The PDK used here is IHP SG13G2 with a modified .lib file: the timing, capacitance and power values were changed, while the .lef, .gds and wire RC files are unchanged. All results below are for the modified .lib, and differ from what the original PDK gives.

### src/rtl/sp_ram_arbiter_pkg.sv
// Shared types and defaults for the two-port RAM arbiter.
// Requester IDs double as the round-robin pointer encoding.
package sp_ram_arbiter_pkg;

  localparam int ADDR_WIDTH = 6;
  localparam int DATA_WIDTH = 8;
  localparam int DEPTH      = 64;

  typedef enum logic {
    REQ_A = 1'b0,
    REQ_B = 1'b1
  } req_t;

endpackage

### src/rtl/single_port_ram.sv
// Single-port synchronous RAM, one-cycle registered read.
// Read returns the word held before a same-edge write.
module single_port_ram #(
  parameter int data_width = 8,
  parameter int addr_width = 6,
  parameter int depth      = 64
) (
  input  logic [data_width-1:0] data,
  input  logic [addr_width-1:0] addr,
  input  logic                  we,
  input  logic                  clk,
  output logic [data_width-1:0] q
);

  logic [data_width-1:0] ram [depth];

  always_ff @(posedge clk) begin
    if (we)
      ram[addr] <= data;
    q <= ram[addr];
  end

endmodule

### src/rtl/sp_ram_arbiter.sv
// Round-robin arbiter sharing one single_port_ram between
// requesters A and B, with a two-stage read response pipeline.
import sp_ram_arbiter_pkg::*;

module sp_ram_arbiter #(
  parameter int addr_width = ADDR_WIDTH,
  parameter int data_width = DATA_WIDTH,
  parameter int depth      = DEPTH
) (
  input  logic                  clk,
  input  logic                  rst,
  input  logic                  a_valid,
  output logic                  a_ready,
  input  logic                  a_we,
  input  logic [addr_width-1:0] a_addr,
  input  logic [data_width-1:0] a_wdata,
  output logic                  a_rvalid,
  output logic [data_width-1:0] a_rdata,
  input  logic                  b_valid,
  output logic                  b_ready,
  input  logic                  b_we,
  input  logic [addr_width-1:0] b_addr,
  input  logic [data_width-1:0] b_wdata,
  output logic                  b_rvalid,
  output logic [data_width-1:0] b_rdata
);

  req_t                  ptr;
  logic                  gnt_a;
  logic                  gnt_b;
  logic                  ram_we;
  logic [addr_width-1:0] ram_addr;
  logic [data_width-1:0] ram_data;
  logic [data_width-1:0] ram_q;
  logic                  s1_vld;
  req_t                  s1_own;

  // A wins unless B is also asking and A went last
  assign gnt_a   = a_valid && (!b_valid || ptr == REQ_B);
  assign gnt_b   = b_valid && !gnt_a;
  assign a_ready = gnt_a;
  assign b_ready = gnt_b;

  always_comb begin
    ram_addr = '0;
    ram_data = '0;
    ram_we   = 1'b0;
    unique case (1'b1)
      gnt_a: begin
        ram_addr = a_addr;
        ram_data = a_wdata;
        ram_we   = a_we && !rst;
      end
      gnt_b: begin
        ram_addr = b_addr;
        ram_data = b_wdata;
        ram_we   = b_we && !rst;
      end
      default: ;
    endcase
  end

  single_port_ram #(
    .data_width(data_width),
    .addr_width(addr_width),
    .depth     (depth)
  ) u_ram (
    .data(ram_data),
    .addr(ram_addr),
    .we  (ram_we),
    .clk (clk),
    .q   (ram_q)
  );

  always_ff @(posedge clk or posedge rst) begin
    if (rst) begin
      ptr      <= REQ_B;
      s1_vld   <= 1'b0;
      s1_own   <= REQ_A;
      a_rvalid <= 1'b0;
      b_rvalid <= 1'b0;
      a_rdata  <= '0;
      b_rdata  <= '0;
    end else begin
      if (gnt_a || gnt_b)
        ptr <= gnt_a ? REQ_A : REQ_B;
      s1_vld   <= (gnt_a && !a_we) || (gnt_b && !b_we);
      s1_own   <= gnt_b ? REQ_B : REQ_A;
      a_rvalid <= s1_vld && s1_own == REQ_A;
      b_rvalid <= s1_vld && s1_own == REQ_B;
      if (s1_vld && s1_own == REQ_A)
        a_rdata <= ram_q;
      if (s1_vld && s1_own == REQ_B)
        b_rdata <= ram_q;
    end
  end

endmodule

### config.mk
export PLATFORM = ihp-sg13g2
export DESIGN_NAME = sp_ram_arbiter
export DESIGN_NICKNAME = d
export VERILOG_FILES = /design/src/rtl/sp_ram_arbiter_pkg.sv /design/src/rtl/single_port_ram.sv /design/src/rtl/sp_ram_arbiter.sv
export SDC_FILE = /design/constraint.sdc
export NUM_CORES = 1
export LEC_CHECK = 0
export BUFFER_PORTS_ARGS = -buffer_cell sg13g2_buf_2
export CAP_MARGIN = 40
export CORE_MARGIN = 20
export CORE_UTILIZATION = 60
export DETAILED_ROUTE_END_ITERATION = 10
export GPL_ROUTABILITY_DRIVEN = 0
export LIB_FILES = /design/modified/sg13g2_stdcell_typ_1p20V_25C.lib
export MAX_ROUTING_LAYER = Metal4
export PLACE_DENSITY_LB_ADDON = 0.08
export SYNTH_ARGS = -nofsm -noshare
export SYNTH_HDL_FRONTEND = slang
export SYNTH_HIERARCHICAL = 1
export SYNTH_SLANG_ARGS = --single-unit
### constraint.sdc
create_clock -name clk -period 2.94 [get_ports clk]
set_input_delay 0.588 -clock clk [delete_from_list [all_inputs] [get_ports clk]]
set_output_delay 0.588 -clock clk [all_outputs]
set_load 0.05 [all_outputs]
### ihp-sg13g2_excerpts/config.mk
# From ihp-sg13g2/config.mk (excerpt)
# A value set with ?= is a default, which the design's own settings replace.
export DONT_USE_CELLS += \
sg13g2_lgcp_1 \
sg13g2_sighold \
sg13g2_slgcp_1 \
sg13g2_dfrbp_2
export IO_PLACER_V ?= Metal2
export IO_PLACER_H ?= Metal3
export MIN_ROUTING_LAYER    ?= Metal2
export MAX_ROUTING_LAYER    ?= Metal5
### ihp-sg13g2_excerpts/tech.lef
# From ihp-sg13g2/lef/sg13g2_tech.lef (excerpt)
LAYER Metal1
  TYPE ROUTING ;
  DIRECTION HORIZONTAL ;
  PITCH 0.42 ;
  WIDTH 0.16 ;
END Metal1
LAYER Metal2
  TYPE ROUTING ;
  DIRECTION VERTICAL ;
  PITCH 0.48 ;
  WIDTH 0.20 ;
END Metal2
LAYER Metal3
  TYPE ROUTING ;
  DIRECTION HORIZONTAL ;
  PITCH 0.42 ;
  WIDTH 0.20 ;
END Metal3
LAYER Metal4
  TYPE ROUTING ;
  DIRECTION VERTICAL ;
  PITCH 0.48 ;
  WIDTH 0.20 ;
END Metal4
LAYER Metal5
  TYPE ROUTING ;
  DIRECTION HORIZONTAL ;
  PITCH 0.42 ;
  WIDTH 0.20 ;
END Metal5
# From ihp-sg13g2/lef/sg13g2_stdcell.lef (excerpt)
SITE CoreSite
  CLASS CORE ;
  SIZE 0.48 BY 3.78 ;
END CoreSite
### ihp-sg13g2_excerpts/setRC.tcl
# From ihp-sg13g2/setRC.tcl (excerpt)
# kohm/um and pF/um, for estimates until the routed wires are extracted.
set_layer_rc -layer Metal2 -resistance 2.53519E-03 -capacitance 1.69121E-04
set_layer_rc -layer Metal3 -resistance 1.54329E-03 -capacitance 1.82832E-04
set_layer_rc -layer Metal4 -resistance 6.31424E-04 -capacitance 1.66454E-04
set_layer_rc -layer Metal5 -resistance 6.84051E-04 -capacitance 8.57431E-05
set_wire_rc -signal -resistance 2.07259E-03 -capacitance 1.73072E-04
set_wire_rc -clock -resistance 2.48603E-03 -capacitance 1.44812E-04
### ihp-sg13g2_excerpts/modified/cells.lib
/* modified .lib (not the original values) */
/* Excerpt of the modified library that the flow read. Cells: for some kinds of gate, the type with
   the most total area after synthesis of the first run. It also covers part of the worst setup path
   after layout of the first run. Some of that path's arcs have their delay table, with only the
   index points near the path's slews and loads. Where several tables fit an arc's edges, the
   slowest sets its delay; tables that set no delay on this path are left out. Further tables are
   examples, with their first few index points only. Other cells, attributes and tables are omitted.
   */
/* /design/modified/sg13g2_stdcell_typ_1p20V_25C.lib (modified) */
library (sg13g2_stdcell_typ_1p20V_25C) {
  delay_model : table_lookup;
  capacitive_load_unit (1,pf);
  leakage_power_unit : "1pW";
  time_unit : "1ns";
  voltage_unit : "1V";
  nom_voltage : 1.2;
  power_lut_template (POWER_7x7ds1) {
    variable_1 : input_transition_time;
    variable_2 : total_output_net_capacitance;
  }
  lu_table_template (TIMING_DELAY_7x7ds1) {
    variable_1 : input_net_transition;
    variable_2 : total_output_net_capacitance;
  }
  power_lut_template (passive_POWER_7x1ds1) {
    variable_1 : input_transition_time;
  }
  cell (sg13g2_a221oi_1) {
    area : 14.5152;
    pin (Y) {
      direction : "output";
      function : "!((A1*A2)+(B1*B2)+C1)";
      timing () {
        related_pin : "B1";
        timing_sense : negative_unate;
        timing_type : combinational;
        when : "(A1 * !A2 * B2 * !C1)";
        cell_fall (TIMING_DELAY_7x7ds1) {
          index_1 ("0.0186, 0.0966");
          index_2 ("0.001, 0.0234, 0.039");
          values ( \
            "0.0671771, 0.206598, 0.301316", \
            "0.113536, 0.268814, 0.364184" \
          );
        }
      }
    }
    pin (A1) {
      direction : "input";
      capacitance : 0.00272923;
      rise_capacitance : 0.00270595;
      fall_capacitance : 0.0027525;
    }
    pin (A2) {
      direction : "input";
      capacitance : 0.00276227;
      rise_capacitance : 0.0028067;
      fall_capacitance : 0.00271785;
    }
    pin (B1) {
      direction : "input";
      capacitance : 0.00269057;
      rise_capacitance : 0.00268291;
      fall_capacitance : 0.00269822;
    }
    pin (B2) {
      direction : "input";
      capacitance : 0.00277894;
      rise_capacitance : 0.00283843;
      fall_capacitance : 0.00271946;
    }
    pin (C1) {
      direction : "input";
      capacitance : 0.00262743;
      rise_capacitance : 0.0026987;
      fall_capacitance : 0.00255616;
    }
  }
  cell (sg13g2_a22oi_1) {
    area : 10.8486;
    cell_leakage_power : 95.8169;
    pin (Y) {
      direction : "output";
      function : "!((A1*A2)+(B1*B2))";
    }
    pin (A1) {
      direction : "input";
      capacitance : 0.00285532;
      rise_capacitance : 0.00283412;
      fall_capacitance : 0.00287652;
    }
    pin (A2) {
      direction : "input";
      capacitance : 0.00284803;
      rise_capacitance : 0.0028953;
      fall_capacitance : 0.00280078;
    }
    pin (B1) {
      direction : "input";
      capacitance : 0.00279484;
      rise_capacitance : 0.00292105;
      fall_capacitance : 0.00266864;
    }
    pin (B2) {
      direction : "input";
      capacitance : 0.00277416;
      rise_capacitance : 0.00283249;
      fall_capacitance : 0.00271584;
    }
  }
  cell (sg13g2_and2_1) {
    area : 9.072;
    cell_leakage_power : 111.464;
    pin (X) {
      direction : "output";
      function : "(A*B)";
    }
    pin (A) {
      direction : "input";
      capacitance : 0.00236458;
      rise_capacitance : 0.00236626;
      fall_capacitance : 0.00236289;
    }
    pin (B) {
      direction : "input";
      capacitance : 0.00235859;
      rise_capacitance : 0.00240823;
      fall_capacitance : 0.00230895;
    }
  }
  cell (sg13g2_and3_1) {
    area : 12.7008;
    pin (X) {
      direction : "output";
      function : "(A*B*C)";
      timing () {
        related_pin : "B";
        timing_sense : positive_unate;
        timing_type : combinational;
        cell_rise (TIMING_DELAY_7x7ds1) {
          index_1 ("0.3294, 0.6408, 1.263");
          index_2 ("0.001, 0.0234, 0.039");
          values ( \
            "0.34694, 0.497535, 0.579637", \
            "0.436853, 0.600574, 0.682951", \
            "0.559051, 0.748494, 0.834335" \
          );
        }
      }
    }
    pin (A) {
      direction : "input";
      capacitance : 0.00235822;
      rise_capacitance : 0.0023516;
      fall_capacitance : 0.00236483;
    }
    pin (B) {
      direction : "input";
      capacitance : 0.0023384;
      rise_capacitance : 0.00237757;
      fall_capacitance : 0.00229923;
    }
    pin (C) {
      direction : "input";
      capacitance : 0.00234591;
      rise_capacitance : 0.00239625;
      fall_capacitance : 0.00229557;
    }
  }
  cell (sg13g2_buf_2) {
    area : 9.072;
    cell_leakage_power : 112.558;
    pin (X) {
      direction : "output";
      function : "A";
      internal_power () {
        related_pin : "A";
        rise_power (POWER_7x7ds1) {
          index_1 ("0.0186, 0.0966");
          index_2 ("0.001, 0.0468");
          values ( \
            "0.00543959, 0.00599161", \
            "0.00529133, 0.00570326" \
          );
        }
      }
    }
    pin (A) {
      direction : "input";
      capacitance : 0.00293357;
      rise_capacitance : 0.00298256;
      fall_capacitance : 0.00288458;
    }
  }
  cell (sg13g2_buf_8) {
    area : 23.5872;
    pin (X) {
      direction : "output";
      function : "A";
      timing () {
        related_pin : "A";
        timing_sense : positive_unate;
        timing_type : combinational;
        cell_rise (TIMING_DELAY_7x7ds1) {
          index_1 ("0.174, 0.3294");
          index_2 ("0.001, 0.1872");
          values ( \
            "0.120642, 0.198141", \
            "0.156921, 0.238973" \
          );
        }
      }
    }
    pin (A) {
      direction : "input";
      capacitance : 0.00959367;
      rise_capacitance : 0.00975391;
      fall_capacitance : 0.00943345;
    }
  }
  cell (sg13g2_dfrbpq_1) {
    area : 48.9888;
    cell_leakage_power : 245.048;
    pin (Q) {
      direction : "output";
      function : "IQ";
    }
    pin (CLK) {
      direction : "input";
      capacitance : 0.00276968;
      rise_capacitance : 0.00296935;
      fall_capacitance : 0.00253673;
      internal_power () {
        rise_power (passive_POWER_7x1ds1) {
          index_1 ("0.0186, 0.0966, 0.174");
          values ( \
            "0.00983165, 0.00948784, 0.00951134" \
          );
        }
      }
    }
    pin (D) {
      direction : "input";
      capacitance : 0.00141962;
      rise_capacitance : 0.00140953;
      fall_capacitance : 0.00142972;
    }
    pin (RESET_B) {
      direction : "input";
      capacitance : 0.00508666;
      rise_capacitance : 0.00509659;
      fall_capacitance : 0.00507838;
    }
    ff (IQ,IQN) {
      clear : "RESET_B'";
      clocked_on : "CLK";
      next_state : "D";
    }
  }
  cell (sg13g2_dfrbpq_2) {
    area : 50.8032;
    pin (Q) {
      direction : "output";
      function : "IQ";
      timing () {
        related_pin : "CLK";
        timing_sense : non_unate;
        timing_type : rising_edge;
        cell_rise (TIMING_DELAY_7x7ds1) {
          index_1 ("0.0186, 0.0966");
          index_2 ("0.001, 0.0468");
          values ( \
            "0.234471, 0.334943", \
            "0.287039, 0.387499" \
          );
        }
      }
    }
    pin (CLK) {
      direction : "input";
      capacitance : 0.00277906;
      rise_capacitance : 0.00297907;
      fall_capacitance : 0.00254571;
    }
    pin (D) {
      direction : "input";
      capacitance : 0.00142328;
      rise_capacitance : 0.00141333;
      fall_capacitance : 0.00143324;
    }
    pin (RESET_B) {
      direction : "input";
      capacitance : 0.00513072;
      rise_capacitance : 0.00514108;
      fall_capacitance : 0.00512209;
    }
    ff (IQ,IQN) {
      clear : "RESET_B'";
      clocked_on : "CLK";
      next_state : "D";
    }
  }
  cell (sg13g2_inv_1) {
    area : 5.4432;
    cell_leakage_power : 31.5016;
    pin (Y) {
      direction : "output";
      function : "!(A)";
      timing () {
        related_pin : "A";
        timing_sense : negative_unate;
        timing_type : combinational;
        cell_rise (TIMING_DELAY_7x7ds1) {
          index_1 ("0.0186, 0.0966, 0.174");
          index_2 ("0.001, 0.0234");
          values ( \
            "0.0398955, 0.1647", \
            "0.0772768, 0.247115", \
            "0.095951, 0.312398" \
          );
        }
      }
    }
    pin (A) {
      direction : "input";
      capacitance : 0.00318287;
      rise_capacitance : 0.00324031;
      fall_capacitance : 0.00312544;
    }
  }
  cell (sg13g2_mux2_1) {
    area : 18.144;
    cell_leakage_power : 128.096;
    pin (X) {
      direction : "output";
      function : "(!S*A0)+(S*A1)";
      timing () {
        related_pin : "A0";
        timing_sense : positive_unate;
        timing_type : combinational;
        cell_rise (TIMING_DELAY_7x7ds1) {
          index_1 ("0.0186, 0.0966");
          index_2 ("0.001, 0.0234, 0.039");
          values ( \
            "0.10809, 0.204709, 0.265441", \
            "0.156678, 0.253753, 0.314617" \
          );
        }
      }
      internal_power () {
        related_pin : "S";
        rise_power (POWER_7x7ds1) {
          index_1 ("0.0186, 0.0966");
          index_2 ("0.001, 0.0234");
          values ( \
            "0.0061722, 0.00643101", \
            "0.00611009, 0.00635578" \
          );
        }
      }
    }
    pin (A0) {
      direction : "input";
      capacitance : 0.00205761;
      rise_capacitance : 0.00208903;
      fall_capacitance : 0.00202618;
    }
    pin (A1) {
      direction : "input";
      capacitance : 0.00213461;
      rise_capacitance : 0.00216591;
      fall_capacitance : 0.00210332;
    }
    pin (S) {
      direction : "input";
      capacitance : 0.00373723;
      rise_capacitance : 0.00377148;
      fall_capacitance : 0.00370298;
    }
  }
  cell (sg13g2_nand3_1) {
    area : 9.072;
    cell_leakage_power : 46.2079;
    pin (Y) {
      direction : "output";
      function : "!(A*B*C)";
    }
    pin (A) {
      direction : "input";
      capacitance : 0.00236141;
      rise_capacitance : 0.00239091;
      fall_capacitance : 0.00233192;
    }
    pin (B) {
      direction : "input";
      capacitance : 0.00246778;
      rise_capacitance : 0.00255423;
      fall_capacitance : 0.00238134;
    }
    pin (C) {
      direction : "input";
      capacitance : 0.00244292;
      rise_capacitance : 0.00254221;
      fall_capacitance : 0.00234363;
    }
  }
  cell (sg13g2_nand4_1) {
    area : 10.8864;
    pin (Y) {
      direction : "output";
      function : "!(A*B*C*D)";
      timing () {
        related_pin : "B";
        timing_sense : negative_unate;
        timing_type : combinational;
        cell_fall (TIMING_DELAY_7x7ds1) {
          index_1 ("0.0186, 0.0966");
          index_2 ("0.001, 0.0234, 0.039");
          values ( \
            "0.124641, 0.436096, 0.650181", \
            "0.169933, 0.492144, 0.707278" \
          );
        }
      }
    }
    pin (A) {
      direction : "input";
      capacitance : 0.00235424;
      rise_capacitance : 0.00238003;
      fall_capacitance : 0.00232846;
    }
    pin (B) {
      direction : "input";
      capacitance : 0.00246848;
      rise_capacitance : 0.00254772;
      fall_capacitance : 0.00238923;
    }
    pin (C) {
      direction : "input";
      capacitance : 0.00248384;
      rise_capacitance : 0.0025735;
      fall_capacitance : 0.00239417;
    }
    pin (D) {
      direction : "input";
      capacitance : 0.00245946;
      rise_capacitance : 0.00255944;
      fall_capacitance : 0.00235948;
    }
  }
  cell (sg13g2_nor2_1) {
    area : 7.2576;
    cell_leakage_power : 55.5587;
    pin (Y) {
      direction : "output";
      function : "!(A+B)";
      timing () {
        related_pin : "A";
        timing_sense : negative_unate;
        timing_type : combinational;
        cell_rise (TIMING_DELAY_7x7ds1) {
          index_1 ("0.0186, 0.0966, 0.174");
          index_2 ("0.001, 0.0234, 0.039");
          values ( \
            "0.0763452, 0.314709, 0.478107", \
            "0.119411, 0.371353, 0.5353", \
            "0.142812, 0.420777, 0.586815" \
          );
        }
      }
    }
    pin (A) {
      direction : "input";
      capacitance : 0.00310149;
      rise_capacitance : 0.00307242;
      fall_capacitance : 0.00313056;
    }
    pin (B) {
      direction : "input";
      capacitance : 0.00297744;
      rise_capacitance : 0.00305263;
      fall_capacitance : 0.00290225;
    }
  }
  cell (sg13g2_o21ai_1) {
    area : 9.072;
    cell_leakage_power : 86.1152;
    pin (Y) {
      direction : "output";
      function : "!((A1+A2)*B1)";
      timing () {
        related_pin : "B1";
        timing_sense : negative_unate;
        timing_type : combinational;
        when : "(!A1 * A2)";
        cell_rise (TIMING_DELAY_7x7ds1) {
          index_1 ("0.0186, 0.0966, 0.174");
          index_2 ("0.001, 0.0234, 0.039");
          values ( \
            "0.0311914, 0.123597, 0.18582", \
            "0.0594905, 0.175235, 0.23881", \
            "0.0743896, 0.218305, 0.287089" \
          );
        }
      }
    }
    pin (A1) {
      direction : "input";
      capacitance : 0.0030344;
      rise_capacitance : 0.00311776;
      fall_capacitance : 0.00295103;
    }
    pin (A2) {
      direction : "input";
      capacitance : 0.00300654;
      rise_capacitance : 0.00317479;
      fall_capacitance : 0.00283829;
    }
    pin (B1) {
      direction : "input";
      capacitance : 0.00288867;
      rise_capacitance : 0.00296966;
      fall_capacitance : 0.00280768;
    }
  }
  cell (sg13g2_or2_1) {
    area : 9.072;
    cell_leakage_power : 44.809;
    pin (X) {
      direction : "output";
      function : "(A+B)";
      timing () {
        related_pin : "A";
        timing_sense : positive_unate;
        timing_type : combinational;
        cell_rise (TIMING_DELAY_7x7ds1) {
          index_1 ("0.0186, 0.0966, 0.174");
          index_2 ("0.001, 0.0234, 0.039");
          values ( \
            "0.0682037, 0.148033, 0.200587", \
            "0.113172, 0.193634, 0.246252", \
            "0.142171, 0.223685, 0.276254" \
          );
        }
      }
    }
    pin (A) {
      direction : "input";
      capacitance : 0.00207375;
      rise_capacitance : 0.00206581;
      fall_capacitance : 0.00208168;
    }
    pin (B) {
      direction : "input";
      capacitance : 0.00192958;
      rise_capacitance : 0.00197313;
      fall_capacitance : 0.00188603;
    }
  }
  cell (sg13g2_tiehi) {
    area : 7.2576;
    cell_leakage_power : 22.0651;
    pin (L_HI) {
      direction : "output";
      function : "1";
    }
  }
}
Results with the modified .lib:
======== The excerpt's cells in the synthesized netlist of the first run ========
cells by type
  cell              number  area (µm²)
  dfrbpq_1          541     26502.9
  mux2_1            610     11067.8
  buf_2             109     988.8
  a22oi_1           79      857.0
  o21ai_1           80      725.8
  nor2_1            85      616.9
  a221oi_1          39      566.1
  nand3_1           40      362.9
  buf_8             14      330.2
  and2_1            20      181.4
  inv_1             22      119.8
  or2_1             10      90.7
  nand4_1           4       43.5
  and3_1            3       38.1
  tiehi             1       7.3
  other types (19)  269     3855.6
  total             1926    46354.9

======== Cell delays on the worst setup path of the routed design of the first run ========
With extracted wires. A load is pins plus wire; the timer also models wire resistance, so a delay can differ from the table's value at that load.
launch
  path kind ............................... reg-to-reg
  clock arrival at the launching flip-flop .. 0.3317 ns
arc by arc
  cell      pins    edges       input wire delay (ns)  input slew (ns)  fanout  output load (pF)  arc delay (ns)
  dfrbpq_2  CLK->Q  rise->rise  0.0000                 0.0241           3       0.0116            0.2614
  nand2b_2  A_N->Y  rise->rise  0.0001                 0.0524           2       0.0104            0.1734
  buf_2     A->X    rise->rise  0.0001                 0.0682           3       0.0141            0.1020
  nand3_1   C->Y    rise->fall  0.0002                 0.0415           1       0.0039            0.1444
  o21ai_1   B1->Y   fall->rise  0.0000                 0.1134           1       0.0159            0.1438
  buf_8     A->X    rise->rise  0.0003                 0.2290           7       0.0785            0.1652
  buf_2     A->X    rise->rise  0.0013                 0.0588           4       0.0342            0.1288
  and2_2    B->X    rise->rise  0.0004                 0.0809           2       0.0142            0.2527
  buf_2     A->X    rise->rise  0.0000                 0.0863           3       0.0180            0.1170
  buf_4     A->X    rise->rise  0.0002                 0.0494           5       0.0482            0.1281
  a221oi_1  B1->Y   rise->fall  0.0008                 0.0644           1       0.0106            0.1580
  a22oi_1   A2->Y   fall->rise  0.0002                 0.1621           1       0.0257            0.3870
  and3_1    B->X    rise->rise  0.0010                 0.3579           1       0.0055            0.3859
  nand4_1   B->Y    rise->fall  0.0001                 0.0894           1       0.0040            0.2082
at the end point
  data arrival time ....................... 3.0923 ns
  data required time ...................... 3.0809 ns
  slack ................................... -0.0114 ns

Results with the modified .lib:
==> results of run 1 <==
-- per-layer routing --
layer	part of all wire, %	wire length (um)	vias to the layer above
Metal1	-	-	8653
Metal2	49	48700	8221
Metal3	47	46600	487
Metal4	4.0	3970	0
Metal5	0	0	-
-- layout make-up --
type / instances / area, sq um / share of cell area (%)
clock buffers: 98 / 4420 / 7.73
inverters: 25 / 142 / 0.247
multi-input cells: 1138 / 17500 / 30.6
flip-flops and latches: 541 / 26500 / 46.3
tie cells: 520 / 3770 / 6.60
repair buffers: 482 / 4860 / 8.49
-- per-stage QoR --
step | area, sq um | utilization, % | setup TNS, ns | power [mW] | std cells
6_report | 57200 | 75.8 | -0.0114 | 16.5 | 2804
5_1_grt | 57200 | 75.8 | -0.00990 | 17.0 | 2804
4_1_cts | 57100 | 75.6 | 0 | 16.5 | 2800
3_5_place_dp | 52700 | 69.8 | -51.97 | 11.5 | 2702
3_3_place_gp | 52700 | 69.8 | -26.03 | 11.4 | 2701
2_1_floorplan | 50100 | - | 0 | 10.8 | 2445
-- repair_timing --
action / 4_1_cts / 5_1_grt
setup buffers: 0 / 5
gates resized for setup: 1 / 18
setup endpoints to repair: 2 / 199
hold endpoints to repair: 0 / 0
pin swaps: 2 / 18
-- critical path: stages (launching register included) --
cell and delay, ns:
dfrbpq_2 0.26, nand2b_2 0.17, buf_2 0.10, nand3_1 0.14, o21ai_1 0.14, buf_8 0.17, buf_2 0.13, and2_2 0.25
buf_2 0.12, buf_4 0.13, a221oi_1 0.16, a22oi_1 0.39, and3_1 0.39, nand4_1 0.21
-- registers in the layout (all words and copies together), names as in the netlist --
name       cells
b_rdata        8
s1_vld         1
u_ram/ram    512
a_rvalid       1
s1_own         1
a_rdata        8
u_ram/q        8
ptr            1
b_rvalid       1
-- synthesized netlist by cell type, drive strengths merged (4+ instances only) --
library cell	count
a21o	7
a21oi	37
a221oi	39
a22oi	79
and2	21
buf	221
dfrbpq	541
inv	25
mux2	610
mux4	47
nand2	32
nand2b	22
nand3	40
nand4	4
nor2	88
nor2b	8
o21ai	80
or2	10
or4	4
-- logic make-up after synthesis --
kind of cell           share of synthesized area, %
and+or+nand+nor                                4.44
AOI/OAI and AO/OA                              5.55
buffers and inverters                          5.08
muxes                                          27.7
other                                        0.0157
DFF                                            57.2
-- power groups by stage --
stage	Sequential (mW)	Combinational (mW)	Clock [mW]
CTS	9.85	1.57	5.09
finish	9.85	1.61	5.08
global route	9.89	1.74	5.35
detailed placement	9.92	1.54	0
global placement	9.90	1.52	0
floorplan	9.94	0.863	0
-- final timing paths --
| path | endpoint | slack, ns | depth (start not counted) |
|---|---|---|---|
| worst max-delay path | u_ram/q[3] | -0.01 | 13 |
| worst min-delay path | b_rvalid | 0.40 | 2 |
| min in group asynchronous | ptr | 0.79 | 2 |
| worst min register to register | b_rvalid | 0.40 | 2 |
| max in group asynchronous | a_rdata[4] | 1.67 | 4 |
| worst max register to register | u_ram/q[3] | -0.01 | 13 |
==> results.py, run 1 <==
metrics = {
    "global_routing": {
        "grt_use_metal4_pct": 0.622,
        "grt_pass1_wl_um": 147000,
        "use_metal3_pct": 21.4,
        "metal2_usage_pct": 29.0,
        "grt_busiest_layer": "Metal2",
        "track_usage_pct": 17.4,
        "grt_pass1_vias": 18800,
        "antenna_found_initial": 0,
        "grt_max_degree": 17,
        "gr-total-overflow": 0,
    },
    "cells_and_area": {
        "area_growth_pct": 23.4,
        "final.fill_count": 2890,
        "final_cell_mix": "mux2_1, dfrbpq_1, tiehi, buf_1, buf_2",
        "layout_commonest_cell": "mux2_1",
        "antenna_cells": 0,
        "nNetsFinal": 2827,
        "drive_above_1_share_pct": 13.7,
    },
    "power_and_ir_drop": {
        "internal_power_mw": 12.9,
        "power.density_mw_per_mm2": 289,
        "p_sw_mw": 3.60,
        "vdd_ir_drop_max_uv": 7210,
        "p_seq_share_pct": 59.6,
        "clock_power_share_pct": 30.7,
        "p_leak_nw": 722,
        "p_sw_share_pct": 21.7,
        "pwr-share-comb_pct": 9.7,
    },
    "clock_tree": {
        "cts_hold_buf": 0,
        "cts-root-buf": "buf_16",
        "cts_tree": "done",
        "cts.path.max_buffers": 3,
        "path_clk_slew_ns": 0.03,
        "cts_buffers": 85,
        "clock-sinks": 541,
        "cts_htree_levels": 4,
        "clk_latency_ns": 0.37,
    },
    "logic_synthesis": {
        "yosys-top-cells-area": "dfrbpq_1, mux2_1, mux4_1",
        "syn_avg_cell_area_sq_um": 24.1,
        "yosysSeqAreaShare_pct": 57.2,
        "synth_top_area_share_pct": 57.2,
        "netlist_area_sq_mm": 0.0464,
        "synth_warnings": 4,
        "ys_ff_latch": 541,
        "netlist_instances": 1926,
        "ys_types": 34,
        "yosysTopAreaCell": "dfrbpq_1",
        "ys.flop_type": "dfrbpq_1",
    },
    "timing": {
        "worstMarginPinSlew_ns": 1.02,
        "layout_min_cycle_time_ns": 2.95,
        "fin_ws_ns": -0.0114,
        "fin_crit_sh_pct": 100,
        "setup_viol": 1,
        "hold_violations": 0,
        "fmax_ghz": 0.339,
        "slew_headroom_pct": 59.5,
        "whs_ns": 0.400,
        "drv_fanout": 1,
        "skew_ns": 0.0389,
        "slew_viol_final": 0,
    },
    "detailed_routing": {
        "drt_iter0_markers": 1004,
        "drc_errors": 0,
        "first_pass_iters": 5,
        "vias": 17400,
        "final_antenna_net_count": 0,
        "drt_wl_total_um": 99200,
        "vias_per_cell": 6.19,
        "wl_per_cell_um": 35.4,
    },
    "floorplanning": {
        "rows": 72,
        "die_w_um": 318,
        "num_io_pins": 54,
        "fp.dieH_um": 318,
        "die-area_sq_mm": 0.101,
        "taps": 0,
        "core_region_area_sq_mm": 0.0755,
        "initial_core_util_pct": 61.4,
    },
    "worst_hold_path": {
        "hp-class": "reg -> reg",
        "hold_start": "s1_vld",
    },
    "place": {
        "pre_cts_ws_ns": -0.368,
        "dp.final_hpwl_um": 74200,
        "port_buffers": 53,
    },
    "critical_path": {
        "rr_startpoint": "ptr",
        "worstSetupStartpoint": "ptr",
        "cp.required_ns": 3.08,
        "cp-end-kind": "register",
        "worst-path-max-fanout": 7,
        "start_kind": "register",
        "crit_type": "reg -> reg",
        "cp.arrival_ns": 3.09,
    },
    "run": {
        "drv_cap": 0,
    },
    "outcome": {
        "violations": "fanout limit, setup timing",
        "status": "complete, but fails checks",
    },
}
Power figures use the tool's default switching activity.
==> inputs of run 2 (changes only) <==
--- a/config.mk
+++ b/config.mk
@@ -7,8 +7,10 @@
 export LEC_CHECK = 0
 export BUFFER_PORTS_ARGS = -buffer_cell sg13g2_buf_2
 export CAP_MARGIN = 40
+export CELL_PAD_IN_SITES_DETAIL_PLACEMENT = 0
+export CELL_PAD_IN_SITES_GLOBAL_PLACEMENT = 2
 export CORE_MARGIN = 20
-export CORE_UTILIZATION = 60
+export CORE_UTILIZATION = 47
 export DETAILED_ROUTE_END_ITERATION = 10
 export GPL_ROUTABILITY_DRIVEN = 0
 export LIB_FILES = /design/modified/sg13g2_stdcell_typ_1p20V_25C.lib
Results with the modified .lib:
==> run 2 against run 1 <==
Net effect: the run ends with fanout limit unresolved; hold slack gained 0.037 ns; sequential power barely moved; global-route usage fell by 2.3 points; first-iteration DRC count shrank 6.5%; final area rose by 1.1%; critical path depth unchanged; wire length grew 6.7%; flip-flop and latch count did not move; count of clock-buffer cells in the layout did not move; non-clock buffer count is 8 higher; die area is 24% higher; setup slack better by 0.16 ns; critical endpoint is now u_ram/ram[50][7]; largest power group unchanged; highest routed layer unchanged.
==> results.py, run 2 (synthesis results as in run 1) <==
metrics = {
    "floorplanning": {
        "fp.dieH_um": 354,
        "num_io_pins": 54,
        "die-area_sq_mm": 0.125,
        "core_region_area_sq_mm": 0.0972,
        "die_w_um": 354,
        "initial_core_util_pct": 47.7,
        "taps": 0,
        "rows": 82,
    },
    "outcome": {
        "violations": "fanout limit",
        "status": "complete, but fails checks",
    },
    "timing": {
        "grt_setup_unrepaired": "yes",
        "hold_violations": 0,
        "skew_ns": 0.0111,
        "drv_fanout": 1,
        "whs_ns": 0.437,
        "worstMarginPinSlew_ns": 1.09,
        "setup_viol": 0,
        "fin_crit_sh_pct": 94.9,
        "slew_viol_final": 0,
        "layout_min_cycle_time_ns": 2.79,
        "slew_headroom_pct": 56.3,
        "fmax_ghz": 0.359,
        "fin_tns_setup_ns": 0,
    },
    "cells_and_area": {
        "fin_area_sq_mm": 0.0579,
        "nNetsFinal": 2835,
        "top_register": "u_ram/ram",
        "area_growth_pct": 24.8,
        "layout_commonest_cell": "mux2_1",
        "drive_above_1_share_pct": 15.5,
        "antenna_cells": 0,
        "final.fill_count": 4717,
        "largest_reg_flops": 512,
        "final_cell_mix": "mux2_1, dfrbpq_1, tiehi, buf_1, buf_2",
    },
    "worst_hold_path": {
        "hp-class": "in -> reg",
        "hold_start": "a_we",
    },
    "detailed_routing": {
        "vias_per_cell": 6.07,
        "wl_per_cell_um": 37.6,
        "final_antenna_net_count": 0,
        "first_pass_iters": 4,
        "drc_errors": 0,
        "vias": 17100,
        "drt_wl_total_um": 106000,
        "drt_iter0_markers": 939,
    },
    "clock_tree": {
        "cts_buffers": 85,
        "cts_tree": "done",
        "clock-sinks": 541,
        "cts.path.max_buffers": 3,
        "cts_hold_buf": 0,
        "clk_latency_ns": 0.36,
        "cts-root-buf": "buf_16",
        "cts_htree_levels": 4,
        "path_clk_slew_ns": 0.03,
    },
    "global_routing": {
        "grt_pass1_vias": 18700,
        "antenna_found_initial": 0,
        "grt_pass1_wl_um": 153000,
        "grt_max_degree": 17,
        "track_usage_pct": 15.1,
        "gr-total-overflow": 0,
    },
    "place": {
        "dp.final_hpwl_um": 79400,
        "port_buffers": 53,
        "placed_cell_area_sq_mm": 0.0531,
    },
    "power_and_ir_drop": {
        "p_leak_nw": 1220,
        "power.density_mw_per_mm2": 287,
        "vdd_ir_drop_max_uv": 5750,
    },
    "critical_path": {
        "cp.required_ns": 3.11,
        "cp-end-kind": "register",
        "crit_type": "reg -> reg",
        "worst-path-max-fanout": 8,
        "worstSetupStartpoint": "ptr",
        "rr_startpoint": "ptr",
        "start_kind": "register",
        "cp.arrival_ns": 2.96,
    },
    "run": {
        "drv_cap": 0,
    },
}
## run 2: cell types whose count changed in the layout (fill, tap and decap cells not counted), sizes merged
cell,change
buf,+8
## run 2: where the power goes
group          switching, mW  internal [mW]
clock network           2.43           2.69
registers              0.208           9.65
logic                   1.01          0.615
## run 2: path summary, 6_finish.rpt
kind	to	slack, ns	cells past startpoint
max	u_ram/ram[50][7]	0.15	13
min	s1_vld	0.44	2
max reg2reg	u_ram/ram[50][7]	0.15	13
min reg2reg	b_rvalid	0.44	2
max in group asynchronous	b_rdata[6]	1.56	5
min in group asynchronous	ptr	0.74	2
## run 2: stage by stage
| stage | setup slack (ns) | power [mW] | cells | utilization [%] |
|---|---|---|---|---|
| floorplan | 0.229 | 10.8 | 2445 | - |
| global placement | -0.265 | 11.5 | 2706 | 54.6 |
| detailed placement | -0.225 | 11.5 | 2706 | 54.6 |
| CTS | 0.0146 | 16.6 | 2804 | 59.2 |
| global route | -0.0914 | 17.1 | 2812 | 59.5 |
| finish | 0.151 | 16.6 | 2812 | 59.5 |
## run 2: what timing repair did
| action | in CTS | in global routing |
|---|---|---|
| endpoints found under the hold margin | 0 | 0 |
| gates resized for setup | 1 | 46 |
| setup endpoints to repair | 1 | 228 |
| pin swaps | 2 | 38 |
| gates cloned | 0 | 0 |
| setup buffers | 0 | 9 |
## run 2: metal layers
metal / share of wire [%] / vias to the layer above / global-route usage [%] / wire length (um)
Metal1: - / 8668 / - / -
Metal2: 51 / 8118 / 25.4 / 53500
Metal3: 47 / 294 / 18.7 / 49800
Metal4: 2.4 / 0 / 0.218 / 2560
Metal5: 0 / - / - / 0
## run 2: critical path: stages (launching register included)
cell	delay (ns)
dfrbpq_2	0.27
nand2b_1	0.14
buf_2	0.10
buf_1	0.13
nand3_1	0.21
a21oi_2	0.18
buf_2	0.17
nor2b_2	0.24
buf_2	0.16
nand2_1	0.17
buf_2	0.19
nor2_1	0.18
buf_4	0.21
mux2_1	0.25
## run 2: final cells by class
cell class                      count  area [sq um]  share of cell area, %
Inverter                           25           142                  0.245
Multi-Input combinational cell   1138         17600                   30.4
Clock buffer                       98          4420                   7.65
Tie cell                          520          3770                   6.52
Timing Repair Buffer              490          5430                   9.39
Sequential cell                   541         26500                   45.8
